## src/rtl/axis_sync_fifo.sv

```systemverilog
// axis_sync_fifo: single-clock show-ahead FIFO with occupancy count
module axis_sync_fifo #(
  parameter int W = 17,
  parameter int DEPTH = 4
) (
  input  logic                     clk,
  input  logic                     rst,
  input  logic                     push,
  input  logic                     pop,
  input  logic [W-1:0]             din,
  output logic [W-1:0]             dout,
  output logic                     full,
  output logic                     empty,
  output logic [$clog2(DEPTH):0]   count
);
  localparam int AW = $clog2(DEPTH);
  logic [W-1:0] mem [DEPTH];
  logic [AW-1:0] wr_ptr, rd_ptr;
  assign dout = mem[rd_ptr];
  assign full = count == (AW+1)'(DEPTH);
  assign empty = count == '0;
  // storage write, no reset needed since count gates every read
  always_ff @(posedge clk)
    if (push) mem[wr_ptr] <= din;
  // pointers wrap naturally; count stays put on simultaneous push and pop
  always_ff @(posedge clk)
    if (rst) begin
      wr_ptr <= '0;
      rd_ptr <= '0;
      count <= '0;
    end else begin
      wr_ptr <= wr_ptr + AW'(push);
      rd_ptr <= rd_ptr + AW'(pop);
      count <= count + (AW+1)'(push) - (AW+1)'(pop);
    end
endmodule

```

## config.mk

```make
export PLATFORM = ihp-sg13g2
export DESIGN_NAME = axis_sync_fifo
export DESIGN_NICKNAME = d
export VERILOG_FILES = /design/src/rtl/axis_sync_fifo.sv
export SDC_FILE = /design/constraint.sdc
export NUM_CORES = 1
export LEC_CHECK = 0
export BUFFER_PORTS_ARGS = -buffer_cell sg13g2_buf_4
export CORE_MARGIN = 24
export CORE_UTILIZATION = 57
export CTS_CLUSTER_SIZE = 4
export DETAILED_ROUTE_END_ITERATION = 10
export PLACE_DENSITY = 0.81
export SLEW_MARGIN = 20
export SYNTH_ARGS = -nofsm -noshare
export SYNTH_HDL_FRONTEND = slang
export SYNTH_SLANG_ARGS = --single-unit
```

## constraint.sdc

```tcl
create_clock -name clk -period 1.4 [get_ports clk]
set_input_delay 0.28 -clock clk [delete_from_list [all_inputs] [get_ports clk]]
set_output_delay 0.28 -clock clk [all_outputs]
set_load 0.02 [all_outputs]
```

# Yosys cells after proc, flatten, opt, wreduce, memory -nomap -nowiden
# Memory sizes are Yosys's and may differ from the RTL's. A register that Yosys moved wholly into a read port is not among the register bits.
# Cells that the tools add are included.
# op_classes
addsub,4
n_eq_ne,1
mux,3
reduce_logical,1
# op_table
cell,count
adder 2 x 1 -> 2 bit,2
adder 3 x 1 -> 3 bit,1
"== test 3 bit, second input constant",1
zero test 3 bit,1
subtractor 3 x 1 -> 3 bit,1
2-to-1 mux 1 bit,2
2-to-1 mux 2 bit,1
# totals
register_bits,7
ram_bits,68
in_bits,21
out_inout_bits,22
elab_cells,13
mem_count,1
# memory_table
name,words,word_bits,rd,rd_clocked_by_memory_dff,wr,line,rtl
mem,4,17,1,1,1,17,logic [W-1:0] mem [DEPTH];

# Depth between registers and ports, before layout
# Gate-level depths: netlist (run 1).
# depth
depth_word,2
mapped_depth,5
mapped_depth_nobuf,3

# Worst setup path after synthesis (run 1)
# No wires, ideal clock.
# synth_path
path_kind,flip-flop to output port
from,"register, netlist name rd_ptr[0]"
to,output port dout[10]
arrival_ns,0.798
t_required_ns,1.120
setup_slack_ns,0.322
path_stages_with_launch,4
path_buffers,2
cell_sequence,dfrbpq_1 buf_4 buf_4 mux4_1
# synth_rtl
item,line,rtl
end: declaration,11,"output logic [W-1:0] dout,"

==> run_results.csv, run 1 <==
group,metric,value,unit
outcome,status,"finished, violations left",
outcome,violations,"fanout limit",
sta,tightestPinTransition,271,ps
finish,regArea,3680,um^2
sta,relSlewSlack,89.2,%
power_and_ir_drop,internal_power,5.32,mW
power_and_ir_drop,seq_power_share,61.5,%
detailed_routing,wl_per_cell,25.2,um
finish,final_cell_area,7700,um^2
logic_synthesis,synth_top_area_share,60.0,%
place,placed_area,7250,um^2
finish,n_antenna_cell,0,
detailed_routing,routed_wl,8840,um
finish,nets,369,
logic_synthesis,syn_avg_cell_area,29.7,um^2
clocking,hold_buffers,0,
job,maxCapViolCount,0,
die,dieArea,23000,um^2
place,io_buffers,42,
logic_synthesis,yosysMostFrequentCell,"dfrbpq_1",
grt,grt-ovfl-total,0,
power_and_ir_drop,p_switching,1.15,mW
logic_synthesis,synthTopCellsByArea,"dfrbpq_1 (60%), mux2_1 (19%), mux4_1 (11%), mux2_2 (2.3%), nor2_1 (1.1%)",
clocking,ctsResizeCount,6,
setup_path,cp.arrival,1090,ps
clocking,h-tree-depth,4,
logic_synthesis,ys_ff_latch,75,
grt,grt_start_max_net_pins,17,
logic_synthesis,yosys.area.top_type,"dfrbpq_1",
finish,syn_to_final_growth,25.8,%
grt,grt_pass1_vias,2162,
clocking,cts.sinks,75,
detailed_routing,drt-vias-per-instance,5.32,
power_and_ir_drop,ir_drop,0.00770,V
power_and_ir_drop,power.leakage,215,nW
die,die_y,152,um
detailed_routing,vias,1867,
place,place.gp.congestion,0.492,
die,die_width,152,um
finish,fillCellCount,396,
clocking,clock_path_buffers,2,
finish,fin_util,75.9,%
grt,grt_usage,5.56,%
detailed_routing,drt_pass1_iterations,4,
clocking,cts_tree,"built",
die,core,10100,um^2
setup_path,cp_max_fo,6,
setup_path,worst_setup_path_end_kind,"output pin",
sta,drv_fanout,1,
detailed_routing,drtIter0Drc,90,
finish,multi_input_area,2240,um^2
grt,antenna_found_initial,0,
logic_synthesis,synthTopCellsByCount,"dfrbpq_1 (75), mux2_1 (64), mux4_1 (17), nor2_1 (9), mux2_2 (7)",
die,initial_core_util,60.3,%
clocking,clk_latency,330,ps
sta,rsz0062_at_grt,"true",
logic_synthesis,yosys.cell_types.count,23,
die,rows,26,
die,io_pins,43,
logic_synthesis,synth_area,6120,um^2
setup_path,cp-start-kind,"register",
finish,drive_above_1_share,22.2,%
sta,finalCritPeriodShare,97.7,%
sta,hold_violations,0,
clocking,cts_setup_buffers,0,
hold_path,hold_class,"in2reg",
sta,setup_violations,0,
die,tapCellCount,0,
logic_synthesis,post_synth_inst_count,206,
logic_synthesis,synthFlopType,"dfrbpq_1",
setup_path,crit_type,"reg2out",
sta,finalClockSkew,3.65,ps
power_and_ir_drop,swShare,17.8,%
power_and_ir_drop,power.density,840,nW/um^2
grt,grt_pass1_wl,14400,um
detailed_routing,detail-route-antenna-nets,0,
logic_synthesis,yosysWarnings,1,
sta,fmax,731,MHz
power_and_ir_drop,power_frac_clock,22.0,%
sta,period_minus_slack,1370,ps
clocking,cts.reportedPaths.clkPinSlew,30,ps
clocking,cts_buffers,17,
logic_synthesis,synth-seq-area-share,60.0,%
setup_path,r2r_slack,370,ps
setup_path,cp_data_required_time,1120,ps
power_and_ir_drop,p_comb_share,16.6,%
clocking,cts-root-buf,"buf_4",
sta,slew_viol_final,0,
detailed_routing,drc_errors,0,
place,post-dp-hpwl,6790,um
[cell type report]
class / instances / area share, %
Sequential cell: 75 / 47.8
Inverter: 1 / 0.236
Clock inverter: 5 / 0.353
Timing Repair Buffer: 61 / 10.4
Clock buffer: 17 / 5.09
Tie cell: 75 / 7.07
Multi-Input combinational cell: 117 / 29.1
[final timing paths]
kind / end / cells after the start / from
max reg2reg: mem[1][5] / 4 / wr_ptr[0]
min: count[0] / 2 / rst
min reg2reg: mem[2][13] / 1 / mem[2][13]
max: dout[15] / 3 / rd_ptr[0]
[power groups by stage]
stage | combinational (mW) | clock [mW] | sequential, mW
finish | 1.07 | 1.42 | 3.98
global route | 1.17 | 1.55 | 4.04
CTS | 1.09 | 1.44 | 3.99
detailed placement | 1.08 | 0 | 4.01
global placement | 1.06 | 0 | 3.99
floorplan | 0.763 | 0 | 3.92
[logic make-up after synthesis]
logic type / count (synthesis) / share of synthesized area (%)
other cells: 1 / 0.119
simple gates: 22 / 3.14
mux: 88 / 31.8
buf+inv: 13 / 3.26
xor+xnor: 6 / 1.42
flops: 75 / 60.0
compound gates: 1 / 0.177
[through the flow]
step	instances	hold WS (ps)	power (mW)	TNS (ps)	setup WS [ps]
6_report	351	97.4	6.47	0	32.6
5_1_grt	351	68.9	6.75	-426	-46.0
4_1_cts	351	89.7	6.52	0	12.7
3_5_place_dp	329	311	5.09	0	254
3_3_place_gp	329	308	5.06	0	258
2_1_floorplan	280	299	4.69	0	322
[per-layer routing]
metal	routed length, um	share of wire (%)	track usage [%]	vias to the layer above
Metal5	0	0	0	-
Metal4	40	0.45	0	0
Metal3	4000	45	9.30	8
Metal2	4800	54	13.4	818
Metal1	-	-	-	1041
[state kept, by name, summed over array words and instances (netlist names)]
name    count
count       3
rd_ptr      2
mem        68
wr_ptr      2
[placed cells by master (no fill, tap or decap), types with 2 or more instances in the layout]
cell and instances:
tiehi 75, dfrbpq_1 73, mux2_1 64, buf_4 48
mux4_1 17, buf_8 17, buf_1 12, nor2_1 9
mux2_2 7, inv_1 5, nor2b_1 4, xnor2_1 3
xor2_1 3, and2_1 2, nand2_1 2, dfrbpq_2 2
[critical path: stages, from the launching register on]
cell	delay, ps
dfrbpq_2	230
buf_4	170
mux4_1	260
buf_4	90
No activity file was read; power rests on OpenSTA's default activity.
==> inputs of run 2 (changes only) <==
- clock period: 1.4 -> 1.3 ns (I/O delays scaled with it)
==> run 2 against run 1 <==
  * The flow still finishes with violations (fanout limit)
  * Total power increased by 7.6%
  * Sequential power grew 7.5%
  * Setup slack better by 6.3 ps
  * Cell count rose by 0.85%
  * Clock power increased by 6%
  * Clock-buffer cell count is the same
  * Largest cell class unchanged
==> run_results.csv, run 2 (synthesis gave the netlist of run 1 again) <==
group,metric,value,unit
setup_path,r2r_slack,320,ps
setup_path,worstReg2RegStart,"wr_ptr[1]",
sta,hold_violations,0,
place,placed_area,7250,um^2
detailed_routing,drt-vias-per-instance,5.31,
detailed_routing,drc_errors,0,
finish,drive_above_1_share,22.9,%
grt,antenna_found_initial,0,
setup_path,critPathTopFamily,"multiplexers",
setup_path,worst_setup_path_end_kind,"output pin",
power_and_ir_drop,swShare,17.5,%
clocking,clk_latency,330,ps
finish,reg_top3,"mem x68, count x3",
power_and_ir_drop,power_frac_clock,21.7,%
finish,largest_register,"mem",
setup_path,cp_max_fo,8,
clocking,clock_path_buffers,2,
setup_path,cp_data_required_time,1040,ps
setup_path,cpPeakStageDelay,230,ps
die,die_width,152,um
power_and_ir_drop,ir_drop,0.00843,V
place,io_buffers,42,
place,post-dp-hpwl,6860,um
setup_path,cp-start-kind,"register",
finish,final_cell_mix,"tiehi (75), dfrbpq_1 (73), mux2_1 (64)",
clocking,cts_tree,"built",
clocking,h-tree-depth,4,
finish,syn_to_final_growth,26.9,%
die,core,10100,um^2
finish,largest_register_ffs,68,
power_and_ir_drop,seq_power_share,61.5,%
power_and_ir_drop,power.leakage,210,nW
finish,n_antenna_cell,0,
setup_path,cp_cell_sequence,"buf_8, mux4_1, buf_4",
grt,grt_start_max_net_pins,17,
sta,tightestPinTransition,271,ps
die,rows,26,
die,die_y,152,um
finish,nets,372,
setup_path,r2r_end,"mem[3][0]",
outcome,violations,"fanout limit",
detailed_routing,wl_per_cell,25.3,um
grt,grt_usage,5.46,%
power_and_ir_drop,power.density,897,nW/um^2
power_and_ir_drop,p_comb_share,16.7,%
setup_path,path_buf_inv,2,
sta,rsz0062_at_grt,"true",
finish,final_cell_area,7770,um^2
grt,grt_pass1_wl,14000,um
sta,relSlewSlack,89.2,%
sta,setup_violations,0,
sta,fmax,793,MHz
place,place.gp.congestion,0.492,
clocking,cts-root-buf,"buf_4",
sta,finalCritPeriodShare,97.0,%
sta,whs,71.6,ps
sta,slew_viol_final,0,
setup_path,cpMaxStageDelayCell,"mux4_1",
grt,grt-ovfl-total,0,
hold_path,worstHoldEndpoint,"wr_ptr[0]",
detailed_routing,drt_pass1_iterations,4,
die,dieArea,23000,um^2
power_and_ir_drop,internal_power,5.74,mW
setup_path,crit_type,"reg2out",
detailed_routing,routed_wl,8940,um
outcome,status,"finished, violations left",
detailed_routing,detail-route-antenna-nets,0,
clocking,cts.sinks,75,
setup_path,reg2regPathDepth,3,
sta,period_minus_slack,1260,ps
grt,grt_pass1_vias,2158,
sta,finalClockSkew,2.97,ps
hold_path,min_from,"rst",
finish,mostFrequentLayoutCell,"tiehi",
sta,drv_fanout,1,
die,io_pins,43,
finish,fillCellCount,397,
hold_path,hold-path-cell-count,2,
detailed_routing,drtIter0Drc,97,
die,tapCellCount,0,
clocking,cts_buffers,17,
power_and_ir_drop,p_switching,1.22,mW
clocking,cts.reportedPaths.clkPinSlew,30,ps
clocking,hold_buffers,0,
detailed_routing,vias,1879,
die,initial_core_util,60.3,%
finish,fin_util,76.6,%
setup_path,cp.arrival,1000,ps
hold_path,hold_class,"in2reg",
job,maxCapViolCount,0,
-- run 2: cell count changes in the layout (fill, tap and decap cells not counted) --
cell,before,now
buf_8,17,20
buf_2,1,2
buf_4,48,47
-- run 2: layout make-up --
cell class | instances | area [um^2] | share of cell area, %
clock buffer | 17 | 392 | 5.05
multi-input combinational | 117 | 2240 | 28.8
clock inverter | 5 | 27.2 | 0.350
tie | 75 | 544 | 7.01
sequential | 75 | 3680 | 47.4
inverter | 1 | 18.1 | 0.234
timing repair buffer | 64 | 867 | 11.2
-- run 2: through the flow --
| step | total power [mW] | setup slack, ps | TNS (ps) | cells |
|---|---|---|---|---|
| after floorplan | 5.05 | 242 | 0 | 280 |
| after global placement | 5.44 | 243 | 0 | 327 |
| after detailed placement | 5.48 | 211 | 0 | 327 |
| after CTS | 7.01 | -40.2 | -449 | 349 |
| after global routing | 7.25 | -25.9 | -100 | 354 |
| final | 6.96 | 39.0 | 0 | 354 |
-- run 2: routing by layer --
layer / up-vias / routed length [um] / global-route usage [%]
Metal4: 0 / 51 / 0.0193
Metal1: 1056 / - / -
Metal3: 11 / 3970 / 9.05
Metal2: 812 / 4920 / 13.2
Metal5: - / 0 / 0
-- run 2: worst max-delay path by stage --
| stage | end | cells past startpoint | start |
|---|---|---|---|
| 2_1_floorplan | dout[10] | 3 | rd_ptr[0] |
| 3_3_place_gp | mem[2][12] | 4 | push |
| 3_5_place_dp | mem[2][10] | 4 | push |
| 4_1_cts | dout[13] | 3 | rd_ptr[0] |
| 5_1_grt | dout[6] | 3 | rd_ptr[0] |
| 6_report | dout[4] | 3 | rd_ptr[0] |
-- run 2: repair_timing --
item | 4_1_cts | 5_1_grt
hold endpoints to repair | 0 | 0
gates resized for setup | 4 | 7
setup buffers | 0 | 5
endpoints found under the setup margin | 17 | 17
pin swaps | 0 | 0
-- run 2: power by group through the flow --
| stage | clock network (mW) | registers, mW | logic, mW |
|---|---|---|---|
| finish | 1.51 | 4.28 | 1.17 |
| global route | 1.64 | 4.34 | 1.27 |
| CTS | 1.54 | 4.29 | 1.17 |
| detailed placement | 0 | 4.32 | 1.16 |
| global placement | 0 | 4.30 | 1.14 |
| floorplan | 0 | 4.22 | 0.821 |
==> inputs of run 3 (changes only) <==
- CORE_UTILIZATION: 57 -> 40
- CTS_BUF_LIST: unset -> sg13g2_buf_4
- PLACE_DENSITY: 0.81 -> unset
==> run 3 against run 2 <==
  * The run still ends with fanout limit unresolved
  * Combinational power hardly changed
  * Design area is 1.8% lower
  * Register-to-register slack worse by 50 ps
  * Setup slack better by 20 ps
  * Largest power group unchanged
  * Clock power is 34% lower
==> run_results.csv, run 3 (synthesis gave the netlist of run 1 again) <==
group,metric,value,unit
outcome,violations,"fanout limit",
grt,grt_pass1_wl,14500,um
detailed_routing,detail-route-antenna-nets,0,
hold_path,worstHoldEndpoint,"rd_ptr[1]",
power_and_ir_drop,power.density,846,nW/um^2
sta,setup_slack,58.8,ps
setup_path,cp_data_required_time,1040,ps
die,tapCellCount,0,
place,place.gp.congestion,0.495,
clocking,cts.sinks,75,
clocking,cts_tree,"built",
setup_path,cp-start-kind,"register",
clocking,h-tree-depth,4,
hold_path,min_from,"rst",
finish,largest_register_ffs,68,
hold_path,hold_class,"in2reg",
die,rows,32,
finish,syn_to_final_growth,24.5,%
detailed_routing,drt-vias-per-instance,5.28,
place,post-place-ws,164,ps
job,maxCapViolCount,0,
clocking,cts_buffers,17,
setup_path,cpMaxStageDelayCell,"mux4_1",
grt,grt_usage,4.58,%
sta,fmax,806,MHz
finish,reg_top3,"mem x68, count x3",
sta,period_minus_slack,1240,ps
finish,largest_register,"mem",
sta,slew_viol_final,0,
finish,fin_util,51.1,%
setup_path,worst_setup_path_end_kind,"output pin",
grt,grt_pass1_vias,2075,
die,initial_core_util,41.0,%
power_and_ir_drop,ir_drop,0.00875,V
setup_path,cpPeakStageDelay,250,ps
sta,tightestPinTransition,256,ps
detailed_routing,drc_errors,0,
sta,finalClockSkew,3.56,ps
die,die_width,172,um
sta,relSlewSlack,89.8,%
detailed_routing,drtIter0Drc,93,
setup_path,cp.arrival,980,ps
setup_path,cp_max_fo,7,
die,die_y,172,um
clocking,clk_latency,280,ps
finish,nets,373,
die,dieArea,29500,um^2
power_and_ir_drop,power.total,6.45,mW
die,core,14900,um^2
place,io_buffers,42,
detailed_routing,vias,1874,
finish,n_antenna_cell,0,
clocking,cts.reportedPaths.clkPinSlew,40,ps
clocking,cts-root-buf,"buf_4",
sta,hold_violations,0,
sta,setup_violations,0,
setup_path,r2r_slack,270,ps
finish,drive_above_1_share,22.3,%
setup_path,cp_cell_sequence,"buf_8, mux4_1, buf_4",
grt,grt-ovfl-total,0,
sta,drv_fanout,1,
outcome,status,"finished, violations left",
sta,finalCritPeriodShare,95.5,%
detailed_routing,routed_wl,9250,um
detailed_routing,wl_per_cell,26.1,um
setup_path,reg2regPathDepth,4,
sta,rsz0062_at_grt,"true",
grt,grt_start_max_net_pins,17,
grt,antenna_found_initial,0,
hold_path,hold-path-cell-count,2,
setup_path,crit_type,"reg2out",
sta,whs,121,ps
finish,mostFrequentLayoutCell,"tiehi",
setup_path,r2r_end,"mem[1][9]",
finish,final_cell_mix,"tiehi (75), dfrbpq_1 (73), mux2_1 (64)",
detailed_routing,drt_pass1_iterations,4,
setup_path,worstReg2RegStart,"wr_ptr[0]",
die,io_pins,43,
clocking,clock_path_buffers,2,
place,post-dp-hpwl,7050,um
power_and_ir_drop,power.leakage,505,nW
[run 3: cell count changes in the layout (fill, tap and decap cells not counted)]
cell   delta
buf_1     +3
buf_4    +13
buf_8    -15
[run 3: critical path: cells and delay by family, from the launching register on]
| family | cells | cell delay (ps) |
|---|---|---|
| mux | 1 | 250 |
| flops | 1 | 230 |
| buf+inv | 2 | 220 |
[run 3: routing by layer]
layer | routed length [um] | global-route usage (%) | vias up
Metal5 | 0 | 0 | -
Metal4 | 2 | 0 | 0
Metal3 | 4210 | 7.38 | 2
Metal2 | 5040 | 11.4 | 821
Metal1 | - | - | 1051
[run 3: layout make-up]
cell class                 instances  area, um^2
clock buffer                      17         247
clock inverter                     5        27.2
fill                             804        7300
inverter                           1        18.1
multi-input combinational        117        2240
sequential                        75        3680
tie                               75         544
timing repair buffer              65         869
[run 3: where the power goes]
part           internal (mW)  switching [mW]
Sequential              4.03           0.240
Combinational          0.769           0.407
Clock                  0.487           0.509
[run 3: worst max-delay path by stage]
| stage | startpoint | to | slack, ps | depth (start not counted) |
|---|---|---|---|---|
| 2_1_floorplan | rd_ptr[0] | dout[10] | 240 | 3 |
| 3_3_place_gp | push | mem[1][3] | 190 | 5 |
| 3_5_place_dp | push | mem[1][9] | 160 | 5 |
| 4_1_cts | rd_ptr[0] | dout[4] | 6 | 3 |
| 5_1_grt | rd_ptr[0] | dout[9] | -20 | 3 |
| 6_report | rd_ptr[0] | dout[11] | 60 | 3 |
[run 3: what timing repair did]
| action | CTS | global route |
|---|---|---|
| setup buffers | 1 | 4 |
| hold buffers | 0 | 0 |
| setup endpoints to repair | 17 | 11 |
| resized for setup | 3 | 1 |
[run 3: through the flow]
| step | cell area [um^2] | cells | setup TNS (ps) |
|---|---|---|---|
| after global routing | 7620 | 355 | -58.2 |
| after CTS | 7580 | 351 | 0 |
| after floorplan | 6660 | 280 | 0 |
| after detailed placement | 7290 | 328 | 0 |
| after global placement | 7290 | 328 | 0 |
| final | 7620 | 355 | 0 |
